### config.mk
export PLATFORM = ihp-sg13g2
export DESIGN_NAME = uart_msg_tx
export DESIGN_NICKNAME = d
export VERILOG_FILES = /design/src/rtl/comm_pkg.sv /design/src/rtl/nonce_fifo.sv /design/src/rtl/uart_msg_tx.sv
export SDC_FILE = /design/constraint.sdc
export NUM_CORES = 1
export LEC_CHECK = 0
export ABC_AREA = 1
export BUFFER_PORTS_ARGS = -buffer_cell sg13g2_buf_4
export CAP_MARGIN = 20
export CELL_PAD_IN_SITES_DETAIL_PLACEMENT = 1
export CELL_PAD_IN_SITES_GLOBAL_PLACEMENT = 1
export CORE_MARGIN = 25
export CORE_UTILIZATION = 35
export CTS_CLUSTER_SIZE = 6
export DETAILED_ROUTE_END_ITERATION = 10
export PLACE_DENSITY_LB_ADDON = 0.2
export SLEW_MARGIN = 5
export SYNTH_ARGS = -nofsm -noshare
export SYNTH_HDL_FRONTEND = slang
export SYNTH_SLANG_ARGS = --single-unit
### constraint.sdc
create_clock -name comm_clk -period 3.05 [get_ports comm_clk]
set_input_delay 0.61 -clock comm_clk [delete_from_list [all_inputs] [get_ports comm_clk]]
set_output_delay 0.61 -clock comm_clk [all_outputs]
set_load 0.01 [all_outputs]
### src/rtl/comm_pkg.sv
// Shared message-type codes and framing constants for the comm_clk UART link.
package comm_pkg;

  localparam logic [7:0] MSG_INFO        = 8'd0;
  localparam logic [7:0] MSG_INVALID     = 8'd1;
  localparam logic [7:0] MSG_NONCE_FOUND = 8'd2;

  localparam int HDR_LEN     = 4;
  localparam int MIN_PKT_LEN = 8;

  typedef enum logic [1:0] {
    ST_IDLE = 2'd0,
    ST_HDR  = 2'd1,
    ST_PAY  = 2'd2
  } tx_state_e;

  // A request length is framed as-is only if it covers the minimum packet and fits the payload buffer.
  function automatic logic len_in_range(input logic [7:0] len, input int max_payload);
    return (int'(len) >= MIN_PKT_LEN) && (int'(len) <= max_payload + HDR_LEN);
  endfunction

endpackage

### src/rtl/nonce_fifo.sv
// Synchronous FIFO holding golden nonces until the framer is free; pop-while-full frees a slot for a same-cycle push.
module nonce_fifo #(
  parameter int WIDTH = 32,
  parameter int DEPTH = 4
) (
  input  logic             clk,
  input  logic             reset,
  input  logic             push,
  input  logic [WIDTH-1:0] wr_data,
  input  logic             pop,
  output logic [WIDTH-1:0] rd_data,
  output logic             full,
  output logic             empty,
  output logic             drop
);

  localparam int AW = $clog2(DEPTH);

  logic [WIDTH-1:0] mem [DEPTH];
  logic [AW-1:0]    wr_ptr;
  logic [AW-1:0]    rd_ptr;
  logic [AW:0]      count;
  logic             do_push;
  logic             do_pop;

  assign full    = (count == (AW+1)'(DEPTH));
  assign empty   = (count == '0);
  assign do_pop  = pop && !empty;
  assign do_push = push && (!full || do_pop);
  assign drop    = push && full && !do_pop;
  assign rd_data = mem[rd_ptr];

  always_ff @(posedge clk) begin
    if (reset) begin
      wr_ptr <= '0;
      rd_ptr <= '0;
      count  <= '0;
    end else begin
      if (do_push) begin
        mem[wr_ptr] <= wr_data;
        wr_ptr      <= wr_ptr + 1'b1;
      end
      if (do_pop) begin
        rd_ptr <= rd_ptr + 1'b1;
      end
      case ({do_push, do_pop})
        2'b10:   count <= count + 1'b1;
        2'b01:   count <= count - 1'b1;
        default: count <= count;
      endcase
    end
  end

endmodule

### src/rtl/uart_msg_tx.sv
// Outbound packet framer: turns parser responses and queued golden nonces into
// [len][00][00][type][payload LSB first] byte streams for the UART TX FIFO.
module uart_msg_tx
  import comm_pkg::*;
#(
  parameter int MAX_PAYLOAD = 60,
  parameter int NONCE_DEPTH = 4
) (
  input  logic                     comm_clk,
  input  logic                     reset,
  input  logic                     req_valid,
  output logic                     req_ready,
  input  logic [7:0]               req_type,
  input  logic [7:0]               req_len,
  input  logic [MAX_PAYLOAD*8-1:0] req_payload,
  input  logic                     nonce_valid,
  input  logic [31:0]              nonce,
  output logic                     nonce_overflow,
  input  logic                     tx_busy,
  output logic                     tx_we,
  output logic [7:0]               tx_data,
  output logic [1:0]               state_dbg
);

  localparam int PW = MAX_PAYLOAD * 8;

  tx_state_e     state;
  logic [7:0]    cnt;
  logic [7:0]    len_q;
  logic [7:0]    type_q;
  logic [PW-1:0] shift_q;
  logic [7:0]    cur_byte;
  logic [31:0]   fifo_rd;
  logic          fifo_full;
  logic          fifo_empty;
  logic          fifo_drop;
  logic          accept;
  logic          pop;
  logic          issue;

  // Handshakes: a request transfers on a cycle with req_valid && req_ready; a byte
  // transfers on a cycle with tx_we, which is only raised while tx_busy is low.
  assign req_ready = (state == ST_IDLE) && !reset;
  assign accept    = req_ready && req_valid;
  assign pop       = req_ready && !req_valid && !fifo_empty;
  assign issue     = (state != ST_IDLE) && !tx_busy && !reset;
  assign tx_we     = issue;
  assign tx_data   = issue ? cur_byte : 8'h00;
  assign state_dbg = state;

  always_comb begin
    cur_byte = shift_q[7:0];
    if (state == ST_HDR) begin
      case (cnt[1:0])
        2'd0:    cur_byte = len_q;
        2'd3:    cur_byte = type_q;
        default: cur_byte = 8'h00;
      endcase
    end
  end

  nonce_fifo #(
    .WIDTH(32),
    .DEPTH(NONCE_DEPTH)
  ) u_nonce_fifo (
    .clk    (comm_clk),
    .reset  (reset),
    .push   (nonce_valid),
    .wr_data(nonce),
    .pop    (pop),
    .rd_data(fifo_rd),
    .full   (fifo_full),
    .empty  (fifo_empty),
    .drop   (fifo_drop)
  );

  // cnt runs across header and payload, so the last byte is simply cnt == len-1.
  always_ff @(posedge comm_clk) begin
    if (reset) begin
      state          <= ST_IDLE;
      cnt            <= 8'd0;
      len_q          <= 8'd0;
      type_q         <= 8'd0;
      shift_q        <= '0;
      nonce_overflow <= 1'b0;
    end else begin
      if (fifo_drop) nonce_overflow <= 1'b1;
      case (state)
        ST_IDLE: begin
          cnt <= 8'd0;
          if (accept) begin
            state <= ST_HDR;
            if (len_in_range(req_len, MAX_PAYLOAD)) begin
              len_q   <= req_len;
              type_q  <= req_type;
              shift_q <= req_payload;
            end else begin
              len_q   <= 8'(MIN_PKT_LEN);
              type_q  <= MSG_INVALID;
              shift_q <= '0;
            end
          end else if (pop) begin
            state   <= ST_HDR;
            len_q   <= 8'(MIN_PKT_LEN);
            type_q  <= MSG_NONCE_FOUND;
            shift_q <= {{(PW-32){1'b0}}, fifo_rd};
          end
        end
        ST_HDR: begin
          if (issue) begin
            cnt <= cnt + 8'd1;
            if (cnt == 8'(HDR_LEN - 1)) state <= ST_PAY;
          end
        end
        ST_PAY: begin
          if (issue) begin
            cnt     <= cnt + 8'd1;
            shift_q <= shift_q >> 8;
            if (cnt == len_q - 8'd1) state <= ST_IDLE;
          end
        end
        default: state <= ST_IDLE;
      endcase
    end
  end

endmodule

==> results of run 1 <==
-- how the worst max path moves through the flow --
stage	startpoint	end	slack, ns	depth (start not counted)
after floorplan	reset	shift_q[216]$_SDFFE_PP0P_	1.21	16
after global placement	state_dbg[1]$_SDFFE_PP0P_	shift_q[125]$_SDFFE_PP0P_	0.32	11
after detailed placement	state_dbg[1]$_SDFFE_PP0P_	shift_q[125]$_SDFFE_PP0P_	0.24	11
after CTS	state_dbg[1]$_SDFFE_PP0P_	shift_q[125]$_SDFFE_PP0P_	0.27	11
after global routing	state_dbg[1]$_SDFFE_PP0P_	shift_q[442]$_SDFFE_PP0P_	0.03	11
final	state_dbg[1]$_SDFFE_PP0P_	shift_q[273]$_SDFFE_PP0P_	0.56	12
-- registers in the layout, summed over array words and instances, names as in the netlist, named ones only --
name and flops:
cnt 8, len_q 7, nonce_overflow 1, shift_q 480, state_dbg 2, type_q 8
u_nonce_fifo.count 3, u_nonce_fifo.mem 128, u_nonce_fifo.rd_ptr 2, u_nonce_fifo.wr_ptr 2
-- cell families after synthesis --
logic type | synth area share (%)
AO/OA/AOI/OAI | 29.35
flip-flops | 55.79
buffers and inverters | 9.442
XOR/XNOR | 0.1543
AND/OR/NAND/NOR | 5.254
other | 0.01285
-- stage by stage --
| stage | setup WS (ns) | instances | util (%) |
|---|---|---|---|
| global placement | 0.3244 | 4588 | 43.01 |
| CTS | 0.2671 | 4721 | 46.71 |
| global route | 0.02544 | 4721 | 46.71 |
| detailed placement | 0.2425 | 4590 | 43.02 |
| finish | 0.5569 | 4721 | 46.71 |
| floorplan | 1.212 | 3877 | - |
-- placed cells by master, fill, tap and decap left out, drive strengths merged --
cell,Yosys,routed
buf,341,1183
o21ai,710,710
dfrbpq,643,643
tiehi,1,643
a21oi,564,564
a22oi,459,459
nand2,217,217
inv,136,138
nand3,79,79
nor2,52,52
nor3,13,13
xnor2,5,5
nor2b,4,4
and2,3,3
nand4,3,3
nand2b,2,2
nor4,1,1
a221oi,1,1
xor2,1,1
-- final cells by class --
cell class                 count  area (µm²)  share of cell area [%]
sequential                   643       31500                   42.39
timing repair buffer        1054       11880                   15.99
clock inverter                 2       16.33                 0.02198
clock buffer                 129        5851                   7.875
multi-input combinational   2114       19640                   26.43
tie                          643        4667                   6.280
inverter                     136       751.2                   1.011
-- critical path: stages (launching register included) --
cell      delay [ns]
dfrbpq_1        0.25
inv_1           0.17
nor2_1          0.44
inv_1           0.39
o21ai_1         0.22
nor2_2          0.10
buf_8           0.11
buf_8           0.09
buf_1           0.10
buf_1           0.15
buf_1           0.17
o21ai_1         0.13
a21oi_1         0.05
-- where the power goes --
| group | internal, µW | switching [µW] |
|---|---|---|
| sequential | 14700 | 845 |
| clock | 6120 | 2830 |
| combinational | 2540 | 4560 |
| total | 23300 | 8240 |
-- metal layers --
| layer | wire length, µm | share of wire, % | global-route usage, % | vias up |
|---|---|---|---|---|
| Metal3 | 70270 | 46 | 15.71 | 297 |
| Metal5 | 0 | 0 | 0 | - |
| Metal4 | 2129 | 1.4 | 0.01229 | 0 |
| Metal2 | 81620 | 53 | 23.12 | 12835 |
| Metal1 | - | - | - | 14632 |
==> metrics.csv, run 1 <==
stage;metric;value;unit
critical_path;critPathKind;reg2reg;
yosys;yosysWarnings;1;
floorplanning;tapCellCount;0;
yosys;syn_area;56480;µm²
cts;cts_setup_buffers;0;
timing;finalSetupTns;0;ns
floorplanning;die_h;451.7;µm
grt;grt_pass1_wl;224400;µm
drt;routed_wl;154000;µm
timing;worst_pin_slew;0.5174;ns
timing;fin_crit_sh;81.74;%
floorplanning;ios;546;
placement;hpwl;126000;µm
critical_path;crit_fanout;8;
critical_path;start_kind;flop;
yosys;synthTopCellsByArea;dfrbpq_1 56%, o21ai_1 11%, a21oi_1 9.0%;
yosys;syn_area_per_cell;17.46;µm²
placement;dpl_cell_area;68440;µm²
timing;slew_headroom;79.37;%
hold_path;min_to;u_nonce_fifo.mem[3][30]$_DFFE_PP_;
yosys;yosysTopAreaCell;dfrbpq_1;
floorplanning;num_rows;105;
critical_path;reg2reg_to;shift_q[273]$_SDFFE_PP0P_;
grt;grt_pass1_vias;29961;
power;ir_worst_vdd;16.01;mV
drt;dr.pass1.iters;5;
power;p_per_area;425.1;nW/µm²
critical_path;crit_arrival;2.73;ns
yosys;synthTopCellsByCount;710 x o21ai_1, 643 x dfrbpq_1, 561 x a21oi_1;
layout;n_antenna_cell;0;
critical_path;timing.rr.start;state_dbg[1]$_SDFFE_PP0P_;
grt;antenna_found_initial;0;
yosys;synth_top_area_share;55.79;%
timing;period_minus_slack;2.493;ns
timing;fanout_violations;1;
floorplanning;start_util;35.50;%
critical_path;required;3.28;ns
power;power;31590;µW
critical_path;r2r_cells;12;
drt;drtIter0Drc;1400;
grt;grt_max_degree;17;
layout;drive_above_1_share;15.78;%
layout;fin_area;74310;µm²
cts;clkTransAtPathRegs;0.02;ns
timing;max_freq;401.1;MHz
timing;finalHoldViolations;0;
layout;area_growth;31.57;%
timing;grt_setup_unrepaired;no;
timing;setup_viol;0;
timing;clock-skew-final;0.01530;ns
yosys;yosysMostFrequentCell;o21ai_1;
cts;cts_tree;done;
yosys;synth.distinct_cells;30;
grt;track_usage;9.540;%
hold_path;worstHoldPathType;reg2reg;
cts;h-tree-depth;4;
cts;cts-root-buf;buf_16;
timing;whs;0.2864;ns
drt;antenna_left;0;
cts;clk_path_buf_depth;3;
yosys;synth-main-ff-cell;dfrbpq_1;
yosys;ys_ff_latch;643;
floorplanning;core-area;159100;µm²
drt;drc_errors;0;
hold_path;min_from;u_nonce_fifo.mem[3][30]$_DFFE_PP_;
cts;cts_sinks;643;
cts;numCtsBuffers;125;
power;leakagePower;5.358;µW
job;max_cap_violations;0;
timing;slew_viol_final;0;
critical_path;ff2ff_setup_slack;0.56;ns
placement;globalplace.congestion;0.5638;
floorplanning;die_w;451.7;µm
placement;io_buffers;545;
critical_path;cp-end-kind;flop;
hold_path;whs_path_depth;2;
cts;insertion_delay;0.36;ns
grt;gr-total-overflow;0;
cts;ctsResizeCount;0;
run_status;outcome;finished, violations left;
drt;vias;27764;
drt;avgViaCountPerCell;5.881;
run_status;violations;max-fanout violations;
layout;nets;5250;
cts;hold_buffers;0;
yosys;ys_seq_area_share;55.79;%
layout;fillCellCount;10807;
drt;wl_per_cell;32.62;µm
yosys;syn_inst;3235;
floorplanning;die_area;204000;µm²
Power figures use the tool's default switching activity.
==> run 2, diff against run 1 <==
--- a/config.mk
+++ b/config.mk
@@ -5,7 +5,7 @@
 export SDC_FILE = /design/constraint.sdc
 export NUM_CORES = 1
 export LEC_CHECK = 0
-export ABC_AREA = 1
+export ABC_AREA = 0
 export BUFFER_PORTS_ARGS = -buffer_cell sg13g2_buf_4
 export CAP_MARGIN = 20
 export CELL_PAD_IN_SITES_DETAIL_PLACEMENT = 1
==> constraint.sdc (replaced) <==
create_clock -name comm_clk -period 2.35 [get_ports comm_clk]
set_input_delay 0.47 -clock comm_clk [delete_from_list [all_inputs] [get_ports comm_clk]]
set_output_delay 0.47 -clock comm_clk [all_outputs]
set_load 0.01 [all_outputs]
==> run 2 against run 1 <==
Net effect:
- the flow still finishes with violations (max-fanout violations)
- highest routed layer unchanged
- synthesized area decreased by 0.77%
- critical path depth decreased by 4
- first-iteration DRC count decreased by 8.9%
- flip-flop and latch count unchanged
- sequential share of layout area about the same
- cell area about the same
- clock skew decreased by 0.0015 ns
==> metrics.csv, run 2 <==
stage;metric;value;unit
run_status;outcome;finished, violations left;
run_status;violations;max-fanout violations;
critical_path;start_kind;flop;
yosys;synth.distinct_cells;33;
yosys;synthTopCellsByCount;643 x dfrbpq_1, 482 x a21oi_1, 480 x o21ai_1;
drt;routed_wl;152700;µm
cts;hold_buffers;0;
layout;top_regs;shift_q x480, u_nonce_fifo.mem x128;
timing;setup_slack;0.2075;ns
layout;final_common_cell;tiehi;
timing;finalSetupTns;0;ns
layout;area_growth;32.50;%
cts;insertion_delay;0.36;ns
timing;fanout_violations;1;
floorplanning;num_rows;105;
cts;cts-root-buf;buf_16;
grt;grt_max_degree;17;
critical_path;required;1.88;ns
hold_path;worstHoldPathType;reg2reg;
layout;finalNonFillerCells;4341;
timing;setup_viol;0;
timing;grt_setup_unrepaired;no;
yosys;syn_area;56040;µm²
critical_path;crit_fanout;8;
grt;track_usage;9.517;%
critical_path;ff2ff_setup_slack;0.38;ns
placement;dpl.cell_count;4210;
yosys;yosysTopAreaCell;dfrbpq_1;
timing;finalHoldViolations;0;
floorplanning;start_util;35.36;%
cts;h-tree-depth;4;
yosys;syn_area_per_cell;19.64;µm²
yosys;synth-main-ff-cell;dfrbpq_1;
layout;layout_common_cells;643 x tiehi, 642 x dfrbpq_1, 561 x buf_4;
critical_path;critPathKind;reg2out;
critical_path;reg2reg_to;shift_q[438]$_SDFFE_PP0P_;
grt;grt_pass1_vias;28452;
power;leakagePower;5.411;µW
yosys;ys_seq_area_share;56.23;%
drt;drc_errors;0;
critical_path;crit_arrival;1.67;ns
cts;numCtsBuffers;125;
cts;clk_path_buf_depth;3;
layout;n_antenna_cell;0;
critical_path;crit_path_end;tx_data[7];
timing;fin_crit_sh;91.17;%
yosys;synthTopCellsByArea;dfrbpq_1 56%, a22oi_1 9.0%, a21oi_1 7.8%;
power;ir_worst_vdd;12.13;mV
timing;clock-skew-final;0.01384;ns
timing;period_minus_slack;2.143;ns
placement;globalplace.congestion;0.5622;
layout;fillCellCount;10399;
yosys;syn_inst;2853;
timing;slew_headroom;78.65;%
floorplanning;die_area;202600;µm²
floorplanning;tapCellCount;0;
drt;dr.pass1.iters;5;
timing;whs;0.2823;ns
floorplanning;die_h;450.1;µm
floorplanning;die_w;450.1;µm
yosys;ys_ff_latch;643;
drt;drtIter0Drc;1276;
cts;cts_sinks;643;
drt;wl_per_cell;35.17;µm
timing;max_freq;466.7;MHz
cts;cts_tree;done;
power;p_per_area;462.6;nW/µm²
yosys;synth_top_area_share;56.23;%
floorplanning;core-area;158500;µm²
layout;nets;4870;
placement;dp_slack;0.1896;ns
critical_path;timing.rr.start;state_dbg[1]$_SDFFE_PP0P_;
timing;worst_pin_slew;0.5352;ns
layout;drive_above_1_share;17.51;%
critical_path;r2r_cells;9;
grt;gr-total-overflow;0;
timing;slew_viol_final;0;
floorplanning;ios;546;
drt;vias;25940;
job;max_cap_violations;0;
yosys;yosysMostFrequentCell;dfrbpq_1;
critical_path;cp-end-kind;output port;
layout;largest_reg_flops;480;
layout;top_register;shift_q;
power;power;34350;µW
placement;io_buffers;545;
drt;antenna_left;0;
critical_path;crit_start;state_dbg[1]$_SDFFE_PP0P_;
yosys;yosysWarnings;1;
grt;grt_pass1_wl;221600;µm
drt;avgViaCountPerCell;5.976;
cts;clkTransAtPathRegs;0.02;ns
grt;antenna_found_initial;0;
placement;hpwl;124200;µm
run 2: what timing repair did:
item | 4_1_cts | 5_1_grt
endpoints found under the setup margin | 8 | 7
setup buffers | 0 | 0
gates resized for setup | 8 | 1
run 2: layout make-up:
| cell class | count | area, µm² | share of cell area, % |
|---|---|---|---|
| clock inverter | 2 | 16.33 | 0.02199 |
| timing repair buffer | 1056 | 12070 | 16.26 |
| multi-input combinational | 1859 | 20100 | 27.07 |
| tie | 643 | 4667 | 6.285 |
| sequential | 643 | 31500 | 42.42 |
| clock buffer | 129 | 5851 | 7.880 |
| inverter | 9 | 48.99 | 0.06597 |
run 2: worst max-delay path: stages (launching register included):
cell and delay, ns:
dfrbpq_2 0.23, buf_2 0.14, buf_1 0.11, nand2b_1 0.19, buf_1 0.19, nor2_1 0.11, a22oi_1 0.09, nor2_2 0.13
buf_4 0.13
run 2: kinds of logic (layout without fill, tap and decap cells):
logic type	Yosys count	count (layout)	share of synthesized area, %
buffers and inverters	350	1196	8.016
AND/OR/NAND/NOR	213	213	3.287
other	1	643	0.01295
multiplexers	162	162	6.387
flip-flops	643	643	56.23
AO/OA/AOI/OAI	1467	1467	25.63
XOR/XNOR	17	17	0.4405
run 2: report_power, final:
| group | total [µW] | switching (µW) | internal [µW] |
|---|---|---|---|
| registers | 18700 | 879 | 17800 |
| clock network | 11700 | 3730 | 7950 |
| logic | 3970 | 2060 | 1910 |
| total | 34400 | 6670 | 27700 |
run 2: how the worst min path moves through the flow:
stage	cells after the start	slack (ns)	start	end
finish	2	0.28	shift_q[5]$_SDFFE_PP0P_	shift_q[5]$_SDFFE_PP0P_
global route	2	0.21	nonce[30]	u_nonce_fifo.mem[3][30]$_DFFE_PP_
CTS	2	0.22	nonce[16]	u_nonce_fifo.mem[2][16]$_DFFE_PP_
detailed placement	2	0.28	shift_q[3]$_SDFFE_PP0P_	shift_q[3]$_SDFFE_PP0P_
global placement	2	0.27	shift_q[4]$_SDFFE_PP0P_	shift_q[4]$_SDFFE_PP0P_
floorplan	2	0.26	shift_q[0]$_SDFFE_PP0P_	shift_q[0]$_SDFFE_PP0P_
run 2: through the flow:
step	instance area (µm²)	util [%]
floorplan	60700	-
finish	74250	46.85
global placement	68320	43.10
CTS	74250	46.85
detailed placement	68330	43.11
global route	74250	46.85
run 2: metal layers:
layer	up-vias	track usage, %	wire length (µm)
Metal3	272	15.45	68150
Metal2	12004	23.25	82270
Metal5	-	0	0
Metal4	0	0.09866	2227
Metal1	13664	-	-
==> run 3, diff against run 2 <==
--- a/config.mk
+++ b/config.mk
@@ -6,8 +6,7 @@
 export NUM_CORES = 1
 export LEC_CHECK = 0
 export ABC_AREA = 0
-export BUFFER_PORTS_ARGS = -buffer_cell sg13g2_buf_4
-export CAP_MARGIN = 20
+export BUFFER_PORTS_ARGS = -buffer_cell sg13g2_buf_2
 export CELL_PAD_IN_SITES_DETAIL_PLACEMENT = 1
 export CELL_PAD_IN_SITES_GLOBAL_PLACEMENT = 1
 export CORE_MARGIN = 25
==> run 3 against run 2 <==
Net effect:
- the run still ends with max-fanout violations unresolved
- final cell count up 0.16%
- worst hold slack better by 0.00054 ns
- fmax shrank 2.5%
- core utilization decreased by 1.9 points
- critical path depth decreased by 2
- count of clock-buffer cells in the layout unchanged
- critical endpoint is now tx_data[5]
- total power shrank 0.61%
- routed wire length decreased by 1.2%
- combinational power fell by 5.3%
- register-to-register slack worse by 0.11 ns
- die area unchanged
==> metrics.csv, run 3 (synthesis gave the netlist of run 2 again) <==
stage;metric;value;unit
layout;area_growth;27.21;%
critical_path;reg2reg_to;shift_q[239]$_SDFFE_PP0P_;
critical_path;timing.critical_path.buf_inv;3;
layout;largest_reg_flops;480;
drt;dr.pass1.iters;5;
timing;worst_pin_slew;0.3943;ns
cts;ctsResizeCount;0;
cts;cts_tree;done;
critical_path;crit_arrival;1.73;ns
critical_path;critPathSlowestCell;nor3_1;
critical_path;r2r_cells;13;
timing;max_freq;455.0;MHz
critical_path;timing.rr.start;state_dbg[0]$_SDFFE_PP0P_;
timing;fanout_violations;1;
cts;numCtsBuffers;125;
hold_path;whs_path_depth;2;
drt;routed_wl;150800;µm
cts;insertion_delay;0.35;ns
timing;clock-skew-final;0.008800;ns
drt;drtIter0Drc;1244;
critical_path;ff2ff_setup_slack;0.27;ns
floorplanning;die_area;202600;µm²
run_status;outcome;finished, violations left;
power;switching_power;6643;µW
drt;wl_metal3;66920;µm
floorplanning;ios;546;
timing;finalHoldViolations;0;
timing;setup_slack;0.1522;ns
layout;layout_common_cells;643 x dfrbpq_1, 643 x tiehi, 582 x buf_2;
layout;top_regs;shift_q x480, u_nonce_fifo.mem x128;
drt;drc_errors;0;
cts;h-tree-depth;4;
placement;dp_slack;0.06318;ns
placement;dpl.cell_count;4217;
cts;cts_sinks;643;
timing;whs;0.2828;ns
critical_path;cpMostUsedCell;buf_2;
floorplanning;die_h;450.1;µm
timing;setup_viol;0;
cts;clk_path_buf_depth;3;
layout;top_register;shift_q;
layout;drive_above_1_share;17.23;%
critical_path;cp-end-kind;output port;
timing;slew_headroom;84.27;%
power;leakagePower;5.506;µW
floorplanning;core-area;158500;µm²
hold_path;min_to;shift_q[9]$_SDFFE_PP0P_;
drt;wl_metal4;1533;µm
floorplanning;num_rows;105;
critical_path;start_kind;flop;
cts;clkTransAtPathRegs;0.02;ns
hold_path;worstHoldPathType;reg2reg;
critical_path;crit_start;state_dbg[0]$_SDFFE_PP0P_;
drt;antenna_left;0;
critical_path;crit_path_max_incr_delay;0.30;ns
job;max_cap_violations;0;
critical_path;cpLargestDelayFamily;simple AND/OR/NAND/NOR gates;
layout;finalNonFillerCells;4348;
power;combPwrFrac;11.0;%
grt;antenna_found_initial;0;
critical_path;crit_chain;buf_2 -> or2_1 -> nand2_1 -> buf_1 -> nor3_1 -> buf_2;
grt;grt_pass1_vias;28444;
cts;hold_buffers;0;
cts;cts-root-buf;buf_16;
layout;fin_area;71290;µm²
timing;fin_crit_sh;93.52;%
floorplanning;tapCellCount;0;
hold_path;min_from;shift_q[9]$_SDFFE_PP0P_;
critical_path;critPathKind;reg2out;
drt;avgViaCountPerCell;5.975;
grt;grt_max_degree;17;
power;internal-power;27490;µW
timing;slew_viol_final;0;
drt;wl_per_cell;34.68;µm
critical_path;required;1.88;ns
power;p_per_area;478.9;nW/µm²
layout;n_antenna_cell;0;
placement;hpwl;121600;µm
power;power_frac_seq;54.7;%
placement;io_buffers;545;
timing;period_minus_slack;2.198;ns
placement;globalplace.congestion;0.5647;
critical_path;crit_fanout;8;
timing;grt_setup_unrepaired;yes;
power;switching_share;19.46;%
grt;gr-total-overflow;0;
floorplanning;die_w;450.1;µm
grt;grt_pass1_wl;218300;µm
power;clkPwrFrac;34.3;%
cts;cts_setup_buffers;0;
layout;nets;4877;
floorplanning;start_util;35.36;%
run_status;violations;max-fanout violations;
drt;wl_metal2;82330;µm
power;ir_worst_vdd;8.519;mV
grt;track_usage;9.368;%
placement;dpl_cell_area;65420;µm²
drt;vias;25981;
## run 3: power by group through the flow
| stage | Clock (µW) | Sequential (µW) | Combinational [µW] |
|---|---|---|---|
| finish | 11700 | 18700 | 3760 |
| global route | 12200 | 18900 | 4230 |
| CTS | 11800 | 18700 | 3780 |
| detailed placement | 0 | 18800 | 3750 |
| global placement | 0 | 18800 | 3670 |
| floorplan | 0 | 18400 | 3060 |
## run 3: worst max path at each step
stage / slack (ns) / cells after the start / to
2_1_floorplan: 0.69 / 10 / u_nonce_fifo.mem[1][10]$_DFFE_PP_
3_3_place_gp: 0.24 / 11 / shift_q[290]$_SDFFE_PP0P_
3_5_place_dp: 0.06 / 13 / shift_q[239]$_SDFFE_PP0P_
4_1_cts: 0.06 / 6 / tx_data[1]
5_1_grt: -0.08 / 6 / tx_data[5]
6_report: 0.15 / 6 / tx_data[5]
## run 3: through the flow
stage                     setup TNS [ns]  utilization, %  total power [µW]
after floorplan                        0               -             21480
after global placement                 0           41.25             22450
after detailed placement               0           41.27             22550
after CTS                              0           44.97             34280
after global routing             -0.3981           44.98             35350
final                                  0           44.98             34140
## run 3: cell type report
class                   instances  area, µm²
clock buffers                 129       5851
inverters                       9      48.99
clock inverters                 2      16.33
repair buffers               1063       9157
flip-flops and latches        643      31500
multi-input cells            1859      20050
fillers                     10624      87210
tie cells                     643       4667
## run 3: tightest hold or removal path, stage by stage (launching register included)
cell and delay, ns:
dfrbpq_1 0.17, nand2_1 0.04, o21ai_1 0.04
## run 3: per-layer routing
metal,part of all wire [%],GRT usage [%],vias to the layer above
Metal3,44,15.15,221
Metal1,-,-,13707
Metal2,55,23.01,12047
Metal4,1.0,0.03905,6
Metal5,0.0040,0,-
